This run uses the IHP SG13G2 PDK with a modified .lib file. The gates' delay, capacitance and power values were changed, so the results differ from those of the original IHP SG13G2. The other PDK files (.lef, .gds, wire RC) are unchanged.

[config.mk]
export PLATFORM = ihp-sg13g2
export DESIGN_NAME = seq_detector_param
export DESIGN_NICKNAME = d
export VERILOG_FILES = /design/src/rtl/seq_detector_param.sv
export SDC_FILE = /design/constraint.sdc
export NUM_CORES = 1
export LEC_CHECK = 0
export BUFFER_PORTS_ARGS = -buffer_cell sg13g2_buf_2
export CAP_MARGIN = 20
export CELL_PAD_IN_SITES_DETAIL_PLACEMENT = 1
export CELL_PAD_IN_SITES_GLOBAL_PLACEMENT = 1
export CORE_AREA = 17 17 80 83
export CTS_BUF_LIST = sg13g2_buf_8
export DETAILED_ROUTE_END_ITERATION = 12
export DIE_AREA = 0 0 97 100
export LIB_FILES = /design/modified/sg13g2_stdcell_typ_1p20V_25C.lib
export PLACE_DENSITY_LB_ADDON = 0.05
export SYNTH_ARGS = -nofsm -noshare
export SYNTH_HDL_FRONTEND = slang
export SYNTH_SLANG_ARGS = --single-unit
[constraint.sdc]
create_clock -name clock -period 2.6 [get_ports clock]
set_clock_uncertainty 0.05 [all_clocks]
set_input_delay 0.26 -clock clock [delete_from_list [all_inputs] [get_ports clock]]
set_output_delay 0.26 -clock clock [all_outputs]
set_load 0.1 [all_outputs]
[src/rtl/seq_detector_param.sv]
// seq_detector_param: runtime-programmable serial pattern detector with registered Moore output.
// Define SEQ_DET_COUNT_EN to build the saturating match counter; otherwise match_count is tied to 0.
module seq_detector_param #(
  parameter int unsigned PAT_LEN = 4,
  parameter logic [PAT_LEN-1:0] PATTERN = PAT_LEN'(4'b1011),
  parameter bit OVERLAP = 1'b1,
  parameter int unsigned CNT_W = 8
) (
  input  logic clock,
  input  logic reset,
  input  logic sequence_in,
  input  logic in_valid,
  input  logic pat_load,
  input  logic [PAT_LEN-1:0] pat_in,
  output logic detector_out,
  output logic [CNT_W-1:0] match_count
);
  localparam int unsigned FW = $clog2(PAT_LEN + 1);
  localparam logic [FW-1:0] FULL = FW'(PAT_LEN);
  logic [PAT_LEN-1:0] pat_reg, pat_n, hist, hist_n, shifted;
  logic [FW-1:0] fill, fill_n;
  logic det, det_n, hit;
  always_ff @(posedge clock) begin
    if (reset) begin
      pat_reg <= PATTERN;
      hist <= '0;
      fill <= '0;
      det <= 1'b0;
    end else begin
      pat_reg <= pat_n;
      hist <= hist_n;
      fill <= fill_n;
      det <= det_n;
    end
  end
  // fill >= PAT_LEN-1 means this bit completes a full window of valid history
  always_comb begin
    shifted = {hist[PAT_LEN-2:0], sequence_in};
    hit = (fill >= FW'(PAT_LEN - 1)) && (shifted == pat_reg);
    pat_n = pat_load ? pat_in : pat_reg;
    hist_n = pat_load ? '0 : in_valid ? shifted : hist;
    fill_n = pat_load ? '0 :
             !in_valid ? fill :
             (hit && !OVERLAP) ? '0 :
             (fill == FULL) ? fill : fill + FW'(1);
    det_n = !pat_load && in_valid && hit;
  end
`ifdef SEQ_DET_COUNT_EN
  logic [CNT_W-1:0] cnt;
  always_ff @(posedge clock) begin
    if (reset) cnt <= '0;
    else if (det_n && cnt != '1) cnt <= cnt + CNT_W'(1);
  end
`endif
  always_comb begin
    detector_out = det;
`ifdef SEQ_DET_COUNT_EN
    match_count = cnt;
`else
    match_count = '0;
`endif
  end
endmodule

[ihp-sg13g2_excerpts/config.mk]
# Some lines of ihp-sg13g2/config.mk
# The design's config.mk overrides what is set with ?=.
export DONT_USE_CELLS += \
sg13g2_lgcp_1 \
sg13g2_sighold \
sg13g2_slgcp_1 \
sg13g2_dfrbp_2
export IO_PLACER_V ?= Metal2
export IO_PLACER_H ?= Metal3
export MIN_ROUTING_LAYER    ?= Metal2
export MAX_ROUTING_LAYER    ?= Metal5
[ihp-sg13g2_excerpts/tech.lef]
# Some lines of ihp-sg13g2/lef/sg13g2_tech.lef
LAYER Metal2
  TYPE ROUTING ;
  DIRECTION VERTICAL ;
  PITCH 0.48 ;
  WIDTH 0.20 ;
END Metal2
LAYER Metal3
  TYPE ROUTING ;
  DIRECTION HORIZONTAL ;
  PITCH 0.42 ;
  WIDTH 0.20 ;
END Metal3
LAYER Metal4
  TYPE ROUTING ;
  DIRECTION VERTICAL ;
  PITCH 0.48 ;
  WIDTH 0.20 ;
END Metal4
LAYER Metal5
  TYPE ROUTING ;
  DIRECTION HORIZONTAL ;
  PITCH 0.42 ;
  WIDTH 0.20 ;
END Metal5
# Some lines of ihp-sg13g2/lef/sg13g2_stdcell.lef
SITE CoreSite
  CLASS CORE ;
  SIZE 0.48 BY 3.78 ;
END CoreSite
[ihp-sg13g2_excerpts/setRC.tcl]
# Some lines of ihp-sg13g2/setRC.tcl
# Resistance in kohm and capacitance in pF, per um of wire. Final timing uses extracted values instead.
set_layer_rc -layer Metal2 -resistance 2.53519E-03 -capacitance 1.69121E-04
set_layer_rc -layer Metal3 -resistance 1.54329E-03 -capacitance 1.82832E-04
set_layer_rc -layer Metal4 -resistance 6.31424E-04 -capacitance 1.66454E-04
set_layer_rc -layer Metal5 -resistance 6.84051E-04 -capacitance 8.57431E-05
set_wire_rc -signal -resistance 2.07259E-03 -capacitance 1.73072E-04
set_wire_rc -clock -resistance 2.48603E-03 -capacitance 1.44812E-04
[ihp-sg13g2_excerpts/modified/cells.lib]
/* modified .lib: these are not the original PDK's values */
/* Excerpt of the modified library that the flow read. Cells: for some kinds of gate, the type with
   the most total area after synthesis (run 1). Some cells of the worst setup path after synthesis
   (run 1) are included. Some of that path's arcs have their delay table, with only the index points
   near the path's slews and loads. Where several tables fit an arc's edges, the slowest sets its
   delay; tables that set no delay on this path are left out. Further tables are examples, with
   their first few index points only. Everything else is left out. */
/* /design/modified/sg13g2_stdcell_typ_1p20V_25C.lib (modified) */
library (sg13g2_stdcell_typ_1p20V_25C) {
  delay_model : table_lookup;
  capacitive_load_unit (1,pf);
  leakage_power_unit : "1pW";
  time_unit : "1ns";
  voltage_unit : "1V";
  nom_voltage : 1.2;
  power_lut_template (POWER_7x7ds1) {
    variable_1 : input_transition_time;
    variable_2 : total_output_net_capacitance;
  }
  lu_table_template (TIMING_DELAY_7x7ds1) {
    variable_1 : input_net_transition;
    variable_2 : total_output_net_capacitance;
  }
  power_lut_template (passive_POWER_7x1ds1) {
    variable_1 : input_transition_time;
  }
  cell (sg13g2_a21oi_1) {
    area : 9.072;
    cell_leakage_power : 48.0803;
    pin (Y) {
      direction : "output";
      function : "!((A1*A2)+B1)";
      timing () {
        related_pin : "A1";
        timing_sense : negative_unate;
        timing_type : combinational;
        cell_rise (TIMING_DELAY_7x7ds1) {
          index_1 ("0.0186, 0.0966, 0.174");
          index_2 ("0.001, 0.0234, 0.039");
          values ( \
            "0.0924131, 0.352045, 0.52941", \
            "0.143116, 0.415989, 0.594189", \
            "0.170871, 0.46975, 0.650218" \
          );
        }
      }
    }
    pin (A1) {
      direction : "input";
      capacitance : 0.00403865;
    }
    pin (A2) {
      direction : "input";
      capacitance : 0.00408632;
    }
    pin (B1) {
      direction : "input";
      capacitance : 0.00385691;
    }
  }
  cell (sg13g2_buf_1) {
    area : 7.2576;
    cell_leakage_power : 54.0553;
    pin (X) {
      direction : "output";
      function : "A";
      timing () {
        related_pin : "A";
        timing_sense : positive_unate;
        timing_type : combinational;
        cell_rise (TIMING_DELAY_7x7ds1) {
          index_1 ("0.0186, 0.0966, 0.174");
          index_2 ("0.001, 0.0234, 0.039");
          values ( \
            "0.0839945, 0.194882, 0.268526", \
            "0.140227, 0.252195, 0.325959", \
            "0.175402, 0.288617, 0.36224" \
          );
        }
      }
      internal_power () {
        related_pin : "A";
        rise_power (POWER_7x7ds1) {
          index_1 ("0.0186, 0.0966");
          index_2 ("0.001, 0.0234");
          values ( \
            "0.00411438, 0.00440958", \
            "0.003919, 0.00416096" \
          );
        }
      }
    }
    pin (A) {
      direction : "input";
      capacitance : 0.00310084;
    }
  }
  cell (sg13g2_dfrbpq_1) {
    area : 48.9888;
    cell_leakage_power : 290.994;
    pin (Q) {
      direction : "output";
      function : "IQ";
      timing () {
        related_pin : "CLK";
        timing_sense : non_unate;
        timing_type : rising_edge;
        cell_rise (TIMING_DELAY_7x7ds1) {
          index_1 ("0.0186, 0.0966, 0.174");
          index_2 ("0.001, 0.0234");
          values ( \
            "0.27042, 0.383292", \
            "0.335418, 0.449284", \
            "0.379825, 0.493482" \
          );
        }
      }
    }
    pin (CLK) {
      direction : "input";
      capacitance : 0.00324053;
      internal_power () {
        rise_power (passive_POWER_7x1ds1) {
          index_1 ("0.0186, 0.0966");
          values ( \
            "0.00784323, 0.00756895" \
          );
        }
      }
    }
    pin (D) {
      direction : "input";
      capacitance : 0.00166096;
    }
    pin (RESET_B) {
      direction : "input";
      capacitance : 0.00595139;
    }
    ff (IQ,IQN) {
      clear : "RESET_B'";
      clocked_on : "CLK";
      next_state : "D";
    }
  }
  cell (sg13g2_mux2_1) {
    area : 18.144;
    cell_leakage_power : 157.657;
    pin (X) {
      direction : "output";
      function : "(!S*A0)+(S*A1)";
      timing () {
        related_pin : "A0";
        timing_sense : positive_unate;
        timing_type : combinational;
        cell_rise (TIMING_DELAY_7x7ds1) {
          index_1 ("0.0186, 0.0966, 0.174");
          index_2 ("0.001, 0.0234");
          values ( \
            "0.145416, 0.275401", \
            "0.210783, 0.34138", \
            "0.255264, 0.387505" \
          );
        }
      }
    }
    pin (A0) {
      direction : "input";
      capacitance : 0.00308641;
    }
    pin (A1) {
      direction : "input";
      capacitance : 0.00320192;
    }
    pin (S) {
      direction : "input";
      capacitance : 0.00560584;
    }
  }
  cell (sg13g2_nand2b_1) {
    area : 9.072;
    cell_leakage_power : 60.4505;
    pin (Y) {
      direction : "output";
      function : "!(!A_N*B)";
    }
    pin (A_N) {
      direction : "input";
      capacitance : 0.00228702;
    }
    pin (B) {
      direction : "input";
      capacitance : 0.00308588;
    }
  }
  cell (sg13g2_nand4_1) {
    area : 10.8864;
    pin (Y) {
      direction : "output";
      function : "!(A*B*C*D)";
      timing () {
        related_pin : "D";
        timing_sense : negative_unate;
        timing_type : combinational;
        cell_fall (TIMING_DELAY_7x7ds1) {
          index_1 ("0.0186, 0.0966");
          index_2 ("0.001, 0.0234");
          values ( \
            "0.140196, 0.440904", \
            "0.183862, 0.490075" \
          );
        }
      }
    }
    pin (A) {
      direction : "input";
      capacitance : 0.00292845;
    }
    pin (B) {
      direction : "input";
      capacitance : 0.00307055;
    }
    pin (C) {
      direction : "input";
      capacitance : 0.00308965;
    }
    pin (D) {
      direction : "input";
      capacitance : 0.00305933;
    }
  }
  cell (sg13g2_nor2_1) {
    area : 7.2576;
    cell_leakage_power : 29.8525;
    pin (Y) {
      direction : "output";
      function : "!(A+B)";
    }
    pin (A) {
      direction : "input";
      capacitance : 0.00389207;
    }
    pin (B) {
      direction : "input";
      capacitance : 0.0037364;
    }
  }
  cell (sg13g2_nor4_1) {
    area : 10.8864;
    pin (Y) {
      direction : "output";
      function : "!(A+B+C+D)";
      timing () {
        related_pin : "A";
        timing_sense : negative_unate;
        timing_type : combinational;
        cell_rise (TIMING_DELAY_7x7ds1) {
          index_1 ("0.0966, 0.174, 0.3294");
          index_2 ("0.001, 0.0234");
          values ( \
            "0.167982, 0.486321", \
            "0.188034, 0.509299", \
            "0.215414, 0.549968" \
          );
        }
      }
    }
    pin (A) {
      direction : "input";
      capacitance : 0.00382304;
    }
    pin (B) {
      direction : "input";
      capacitance : 0.00384384;
    }
    pin (C) {
      direction : "input";
      capacitance : 0.00380458;
    }
    pin (D) {
      direction : "input";
      capacitance : 0.00362572;
    }
  }
  cell (sg13g2_or2_1) {
    area : 9.072;
    cell_leakage_power : 81.5754;
    pin (X) {
      direction : "output";
      function : "(A+B)";
      timing () {
        related_pin : "A";
        timing_sense : positive_unate;
        timing_type : combinational;
        cell_rise (TIMING_DELAY_7x7ds1) {
          index_1 ("0.0186, 0.0966, 0.174");
          index_2 ("0.001, 0.0234, 0.039");
          values ( \
            "0.0800407, 0.173724, 0.235399", \
            "0.132813, 0.22724, 0.28899", \
            "0.166846, 0.262507, 0.324199" \
          );
        }
      }
    }
    pin (A) {
      direction : "input";
      capacitance : 0.00278969;
    }
    pin (B) {
      direction : "input";
      capacitance : 0.00259575;
    }
  }
  cell (sg13g2_tiehi) {
    area : 7.2576;
    cell_leakage_power : 31.3557;
    pin (L_HI) {
      direction : "output";
      function : "1";
    }
  }
  cell (sg13g2_xnor2_1) {
    area : 14.5152;
    pin (Y) {
      direction : "output";
      function : "!(A^B)";
      timing () {
        related_pin : "A";
        timing_sense : positive_unate;
        timing_type : combinational;
        when : "B";
        cell_rise (TIMING_DELAY_7x7ds1) {
          index_1 ("0.0186, 0.0966, 0.174");
          index_2 ("0.001, 0.0234, 0.039");
          values ( \
            "0.0948022, 0.183174, 0.239411", \
            "0.135083, 0.224735, 0.281249", \
            "0.162636, 0.253733, 0.310465" \
          );
        }
      }
    }
    pin (A) {
      direction : "input";
      capacitance : 0.00702724;
    }
    pin (B) {
      direction : "input";
      capacitance : 0.00636039;
    }
  }
  cell (sg13g2_xor2_1) {
    area : 14.5152;
    cell_leakage_power : 70.2305;
    pin (X) {
      direction : "output";
      function : "(A^B)";
      internal_power () {
        related_pin : "B";
        rise_power (POWER_7x7ds1) {
          index_1 ("0.0186, 0.0966, 0.174");
          index_2 ("0.001, 0.0234");
          values ( \
            "0.0066794, 0.00628583", \
            "0.00602436, 0.00597218", \
            "0.00587805, 0.00589796" \
          );
        }
      }
    }
    pin (A) {
      direction : "input";
      capacitance : 0.00718159;
    }
    pin (B) {
      direction : "input";
      capacitance : 0.00641951;
    }
  }
}
(results with the modified .lib)
The excerpt's cells in the synthesized netlist (run 1):

Instances and area
* dfrbpq_1: number 11, area of all instances 538.9 um^2
* buf_1: number 8, area of all instances 58.1 um^2
* xor2_1: number 4, area of all instances 58.1 um^2
* a21oi_1: number 6, area of all instances 54.4 um^2
* mux2_1: number 3, area of all instances 54.4 um^2
* nand2b_1: number 6, area of all instances 54.4 um^2
* or2_1: number 4, area of all instances 36.3 um^2
* xnor2_1: number 2, area of all instances 29.0 um^2
* nor2_1: number 3, area of all instances 21.8 um^2
* nand4_1: number 1, area of all instances 10.9 um^2
* nor4_1: number 1, area of all instances 10.9 um^2
* tiehi: number 1, area of all instances 7.3 um^2
* types not in the excerpt (6): number 10, area of all instances 103.4 um^2
* total: number 60, area of all instances 1037.8 um^2

Slew, load and delay along the worst setup path after synthesis (run 1):

OpenSTA, ideal clock, no wires.

* kind: reg-to-reg
* clock arrival at the launching flip-flop: 0.0000 ns

Arc by arc
* dfrbpq_1: pins CLK->Q, edges rise->rise, input transition 0.0000 ns, fanout 2, load 0.0103 pF, cell delay 0.3016 ns, arrival at the output 0.3016 ns
* xnor2_1: pins A->Y, edges rise->rise, input transition 0.0913 ns, fanout 1, load 0.0032 pF, cell delay 0.1411 ns, arrival at the output 0.4426 ns
* nand4_1: pins D->Y, edges rise->fall, input transition 0.0876 ns, fanout 1, load 0.0039 pF, cell delay 0.2179 ns, arrival at the output 0.6606 ns
* nor4_1: pins A->Y, edges fall->rise, input transition 0.1436 ns, fanout 1, load 0.0016 pF, cell delay 0.1894 ns, arrival at the output 0.8500 ns

* arrival: 0.8500 ns
* data required time: 2.2921 ns
* slack: 1.4421 ns

(results with the modified .lib)
==> metrics.txt, run 1 <==
crit path max fanout=2; critical path class=flop to flop; first-pass GRT wire length=2750 um; via/cell ratio=4.59; Die W=97 um; cts bufs inserted=3; Worst Reg-to-Reg Cells=3; First DRT Iteration DRCs=21; GP Congestion=0.473; unrepaired setup endpoints after global routing=false; Max Cap Violations=0; PwrDens=259 nW/um^2; pins over their fanout limit=0; worst r2r dst=detector_out$_SDFF_PP0_; Worst EP required=2.52 ns; CTS Sinks=11; Rows=16; slew of the pin with the lowest slew margin=0.359 ns; clock slew at reported path FFs=0.05 ns; worst slew margin relative to its limit=85.7%; hold path startpoint=reset; Top FF cell, synth=dfrbpq_1; DRC Markers=0; die height=100 um; hold_buf cts=0; cts repair resizes=0; final count of pins violating max slew=0; Synth Area per Inst=17.3 sq um; Hold WC Path Type=primary input to flop; status=complete, no violations; largest area contributor in the netlist=dfrbpq_1; # Post-CTS Setup Buffers=0; PortBufs=9; Syn. warnings=1; Synth area leaders=dfrbpq_1, buf_1, xor2_1; total track usage=2.85%; Largest register FFs=4; CTS root buffer=buf_8; DIE AREA=9700 sq um; Final Util=32.6%; start of the worst register-to-register path=pat_reg[3]$_SDFFE_PP1P_; detailed-route via count=372; Detailed Route WL=1620 um; reg-to-reg slack, setup=1.31 ns; Hold EP=pat_reg[2]$_SDFFE_PP0P_; CP Launch Type=flop; Tcrit/Tclk final=49.7%; DR pass1 iterations=3; Top Ports=18; flops & latches, synth=11; crit end category=flop; n_taps=0; FMAX=0.774 GHz; worst-case clock buffer depth=2; Antenna Nets Post-Route=0; clock latency on the worst-skew pair=0.24 ns; post-synth top area share=51.9%; Initial Util=27.5%; worst vdd ir=0.681 mV; Layout area overhead=18.5%; Setup-failing EPs final=0; grt ovf=0; cells after synthesis=60; Pleak=83.8 nW; mapped cell area=1040 sq um; synth cell count leaders=dfrbpq_1, buf_1, a21oi_1, nand2b_1, nand2_1; Avg WL per Cell=20.0 um; Synth cell types=18; largest net degree at the start of global routing=9; count leader, synth=dfrbpq_1; post-synthesis sequential area ratio=51.9%; initial antenna violation count=0; setup TNS=0 ns; core area=3770 sq um; Arrival @ worst endpoint=1.21 ns; filler cell count in the final layout=282; share of layout cells above drive strength 1=14.8%; TritonCTS clock tree=done; crit path time final=1.29 ns; Nets=91; vias in the first global route=458; # diodes=0; final hold vios=0; Hold Crit Depth=2; CTS H-tree depth=1; Detailed Place HPWL=1300 um; crit path from=pat_reg[3]$_SDFFE_PP1P_
## logic make-up (layout without fill, tap and decap cells)
| family | count (synthesis) | count (layout) | share of synthesized area, % |
|---|---|---|---|
| flops | 11 | 11 | 51.9 |
| other cells | 2 | 19 | 1.40 |
| mux | 3 | 3 | 5.24 |
| simple gates | 22 | 22 | 18.5 |
| compound gates | 6 | 6 | 5.24 |
| xor+xnor | 6 | 6 | 8.39 |
| buf+inv | 10 | 14 | 9.27 |
## per-stage QoR
step	worst slack, ns	cells	total power [mW]	cell area [sq um]	hold slack, ns
2_1_floorplan	1.44	77	0.205	1160	0.312
3_3_place_gp	1.11	77	0.209	1150	0.530
3_5_place_dp	1.11	77	0.209	1150	0.532
4_1_cts	1.26	81	0.324	1230	0.315
5_1_grt	1.19	81	0.337	1230	0.350
6_report	1.31	81	0.319	1230	0.310
## worst max path at each step
stage	to	slack, ns
floorplan	detector_out$_SDFF_PP0_	1.44
global placement	detector_out$_SDFF_PP0_	1.11
detailed placement	detector_out$_SDFF_PP0_	1.11
finish	detector_out$_SDFF_PP0_	1.31
global route	detector_out$_SDFF_PP0_	1.19
CTS	detector_out$_SDFF_PP0_	1.26
## cells in the final DEF, fill, tap and decap left out
| master | count |
|---|---|
| dfrbpq_1 | 11 |
| or2_1 | 4 |
| xnor2_1 | 2 |
| nand2b_1 | 6 |
| nor4_1 | 1 |
| xor2_1 | 4 |
| nor2_1 | 3 |
| tiehi | 11 |
| a21oi_1 | 6 |
| buf_1 | 1 |
| buf_2 | 9 |
| tielo | 8 |
| inv_1 | 1 |
| buf_8 | 3 |
| nand4_1 | 1 |
| nand2_1 | 5 |
| nand3_1 | 1 |
| mux2_1 | 3 |
| nand3b_1 | 1 |
## final cells by class
cell class | instances | area (sq um) | share of cell area (%)
sequential | 11 | 539 | 43.8
multi-input combinational | 37 | 388 | 31.6
tie | 19 | 138 | 11.2
timing repair buffer | 10 | 88.9 | 7.23
clock buffer | 3 | 70.8 | 5.75
clock inverter | 1 | 5.44 | 0.442
## worst max-delay path: stages, from the launching register on
cell      delay, ns
dfrbpq_1       0.35
xnor2_1        0.15
nand4_1        0.25
nor4_1         0.23
## routing by layer
layer	share of wire, %	vias to the layer above	GRT usage (%)	routed length (um)
Metal5	0	-	0	0
Metal4	0	0	0	0
Metal3	48	0	4.52	771
Metal2	52	154	7.30	851
Metal1	-	218	-	-
## report_power, final
group / internal [mW] / switching [mW]
clock: 0.0621 / 0.0503
sequential: 0.163 / 0.00261
combinational: 0.00900 / 0.0325
(Power assumes the default switching activity.)
==> run 2, diff against run 1 <==
ABC_AREA = 1   (was not set)
CORE_AREA = not set   (was 17 17 80 83)
CORE_MARGIN = 17   (was not set)
CORE_UTILIZATION = 28   (was not set)
DIE_AREA = not set   (was 0 0 97 100)
clock period = 1.2 ns   (was 2.6 ns; I/O delays follow)
(results with the modified .lib)
==> run 2 against run 1 <==
Hold slack got worse by 0.18 ns. Clock power is 120% higher. Critical path depth rose by 1. Power increased by 120%. Global-route usage rose by 0.50 points. Synthesized cell count up 27%. Fmax rose by 17%. Highest routed layer unchanged.
==> metrics.txt, run 2 <==
status=complete, no violations (unchanged); unrepaired setup endpoints after global routing=false (unchanged); share of power burned in registers=51.4% (was 51.8%); critical path class=flop to flop (unchanged); detailed-route via count=458 (was 372); worst-case clock buffer depth=2 (unchanged); Hold Crit Depth=3 (was 2); Synth area leaders=dfrbpq_1, nor2_1, nor3_1 (was dfrbpq_1, buf_1, xor2_1); total power=0.710 mW (was 0.319 mW); Top FF cell, synth=dfrbpq_1 (unchanged); Nets=109 (was 91); Top Ports=18 (unchanged); vias in the first global route=518 (was 458); compound-cell area share of the yosys netlist=3.01% (was 5.24%); mapped cell area=1090 sq um (was 1040 sq um); post-synth top area share=49.6% (was 51.9%); CTS Sinks=11 (unchanged); # diodes=0 (unchanged); Setup-failing EPs final=0 (unchanged); critical-path cell list=nand2_2 -> nand2_1 -> nand2_2 -> nor3_1 (was xnor2_1 -> nand4_1 -> nor4_1); via/cell ratio=4.63 (was 4.59); CP peak stage delay=0.36 ns (was 0.35 ns); Syn. warnings=1 (unchanged); Logic pwr share=14.5% (was 13.0%); Worst Hold Slack=0.125 ns (was 0.310 ns); crit path max fanout=3 (was 2); initial antenna violation count=0 (unchanged); leading cell type in the layout, fill and taps excluded=nor2_1; final count of pins violating max slew=0 (unchanged); flops & latches, synth=11 (unchanged); Rows=15 (was 16); largest area contributor in the netlist=dfrbpq_1 (unchanged); PortBufs=9 (unchanged); Worst EP required=1.16 ns (was 2.52 ns); largest family of logic cells by synthesized area=simple AND/OR/NAND/NOR gates (unchanged); clock power share=34.1% (was 35.2%); Synth Area per Inst=14.3 sq um (was 17.3 sq um); Max Cap Violations=0 (unchanged); Largest register FFs=4 (unchanged); Worst path most repeated cell=nand2_2; first-pass GRT wire length=3100 um (was 2750 um); Layout area overhead=22.0% (was 18.5%); post-synthesis simple-gate area fraction=32.4% (was 18.5%); cells after synthesis=76 (was 60); Worst Reg-to-Reg Cells=4 (was 3); start of the worst register-to-register path=fill[0]$_SDFFE_PP0P_ (was pat_reg[3]$_SDFFE_PP1P_); most frequent cells in the layout=nor2_1, tiehi, nor3_1, buf_2 (was dfrbpq_1, tiehi, buf_2, tielo); share of layout cells above drive strength 1=22.2% (was 14.8%); Tcrit/Tclk final=92.3% (was 49.7%); slew of the pin with the lowest slew margin=0.363 ns (was 0.359 ns); Antenna Nets Post-Route=0 (unchanged); worst slew margin relative to its limit=85.5% (was 85.7%); PwrDens=535 nW/um^2 (was 259 nW/um^2); Setup WS post-layout=0.0929 ns (was 1.31 ns); crit end category=flop (unchanged); die height=96.3 um (was 100 um); reg-to-reg slack, setup=0.09 ns (was 1.31 ns); Die W=96.3 um (was 97 um); switching pwr=0.200 mW (was 0.0854 mW); synth cell count leaders=nor2_1, dfrbpq_1, nor3_1, buf_1, nand2_1 (was dfrbpq_1, buf_1, a21oi_1, nand2b_1, nand2_1); Worst path slowest cell=dfrbpq_2 (was dfrbpq_1); Hold WC Path Type=primary input to flop (unchanged); n_taps=0 (unchanged); mux cell area share after synthesis=0% (was 5.24%); post-synthesis sequential area ratio=49.6% (was 51.9%); DRC Markers=0 (unchanged); Final Util=37.8% (was 32.6%); Sw Share=28.1% (was 26.8%); largest net degree at the start of global routing=8 (was 9); clock latency on the worst-skew pair=0.24 ns (about the same); DIE AREA=9270 sq um (was 9700 sq um); grt ovf=0 (unchanged); crit path time final=1.11 ns (was 1.29 ns); Synth cell types=18 (unchanged); CP Launch Type=flop (unchanged); total track usage=3.35% (was 2.85%); CTS H-tree depth=1 (unchanged); Detailed Place HPWL=1540 um (was 1300 um); clock slew at reported path FFs=0.05 ns (about the same); worst vdd ir=2.92 mV (was 0.681 mV); count leader, synth=nor2_1 (was dfrbpq_1); First DRT Iteration DRCs=9 (was 21); hold_buf cts=0 (unchanged); core area=3510 sq um (was 3770 sq um); final hold vios=0 (unchanged); Initial Util=31.0% (was 27.5%); hold path startpoint=pat_in[2] (was reset); Avg WL per Cell=19.1 um (was 20.0 um); pins over their fanout limit=0 (unchanged); xor/xnor share of the synthesized area=2.67% (was 8.39%); TritonCTS clock tree=done (unchanged); pre-CTS setup slack=0.0665 ns (was 1.11 ns); DR pass1 iterations=4 (was 3); Arrival @ worst endpoint=1.06 ns (was 1.21 ns); FMAX=0.903 GHz (was 0.774 GHz); GP Congestion=0.474 (was 0.473); filler cell count in the final layout=267 (was 282); Detailed Route WL=1890 um (was 1620 um); setup TNS=0 ns (unchanged); worst r2r dst=detector_out$_SDFF_PP0_ (unchanged); P_int=0.511 mW (was 0.234 mW); CTS root buffer=buf_8 (unchanged); cts bufs inserted=3 (unchanged); Pleak=70.1 nW (was 83.8 nW); Hold EP=pat_reg[2]$_SDFFE_PP0P_ (unchanged)
==> run 2: cells by family after synthesis <==
logic type | after synthesis
XOR/XNOR | 2
other | 2
AND/OR/NAND/NOR | 42
flip-flops | 11
buffers and inverters | 16
AO/OA/AOI/OAI | 3
==> run 2: power by group through the flow <==
stage	clock, mW	sequential [mW]	combinational, mW
6_report	0.242	0.365	0.103
2_1_floorplan	0	0.368	0.0844
3_5_place_dp	0	0.370	0.101
5_1_grt	0.274	0.366	0.112
3_3_place_gp	0	0.370	0.101
4_1_cts	0.252	0.364	0.102
==> run 2: critical path, delay by kind of cell (launching register included) <==
kind             cells  cell delay, ns
DFF                  1            0.36
and+or+nand+nor      4            0.47
==> run 2: how the worst max path moves through the flow <==
stage | startpoint | end | slack [ns] | depth (start not counted)
after floorplan | fill[0]$_SDFFE_PP0P_ | detector_out$_SDFF_PP0_ | 0.11 | 4
after detailed placement | fill[0]$_SDFFE_PP0P_ | fill[2]$_SDFFE_PP0P_ | 0.07 | 4
after global routing | fill[0]$_SDFFE_PP0P_ | detector_out$_SDFF_PP0_ | 0.0008 | 4
after CTS | fill[1]$_SDFFE_PP0P_ | detector_out$_SDFF_PP0_ | 0.03 | 4
after global placement | fill[1]$_SDFFE_PP0P_ | detector_out$_SDFF_PP0_ | 0.06 | 4
final | fill[0]$_SDFFE_PP0P_ | detector_out$_SDFF_PP0_ | 0.09 | 4
==> run 2: area by class of cell <==
cell class              instances  area, sq um  share of cell area [%]
flip-flops and latches         11          544                    41.0
multi-input cells              47          417                    31.5
tie cells                      19          138                    10.4
repair buffers                 10         88.9                    6.70
clock buffers                   3         70.8                    5.34
inverters                       8         61.7                    4.65
clock inverters                 1         5.44                   0.410
==> run 2: per-stage QoR <==
| stage | area [sq um] | std cells |
|---|---|---|
| CTS | 1320 | 99 |
| global route | 1330 | 99 |
| detailed placement | 1240 | 95 |
| global placement | 1240 | 95 |
| floorplan | 1210 | 93 |
| finish | 1330 | 99 |
==> run 2: per-layer routing <==
metal / global-route usage (%) / wire length, um
Metal2: 7.55 / 917
Metal3: 6.02 / 968
Metal4: 0 / 0
Metal5: 0 / 0
==> run 2: what timing repair did <==
item | in CTS | in global routing
setup buffers | 0 | 0
setup endpoints to repair | 0 | 2
resized for setup | 0 | 4
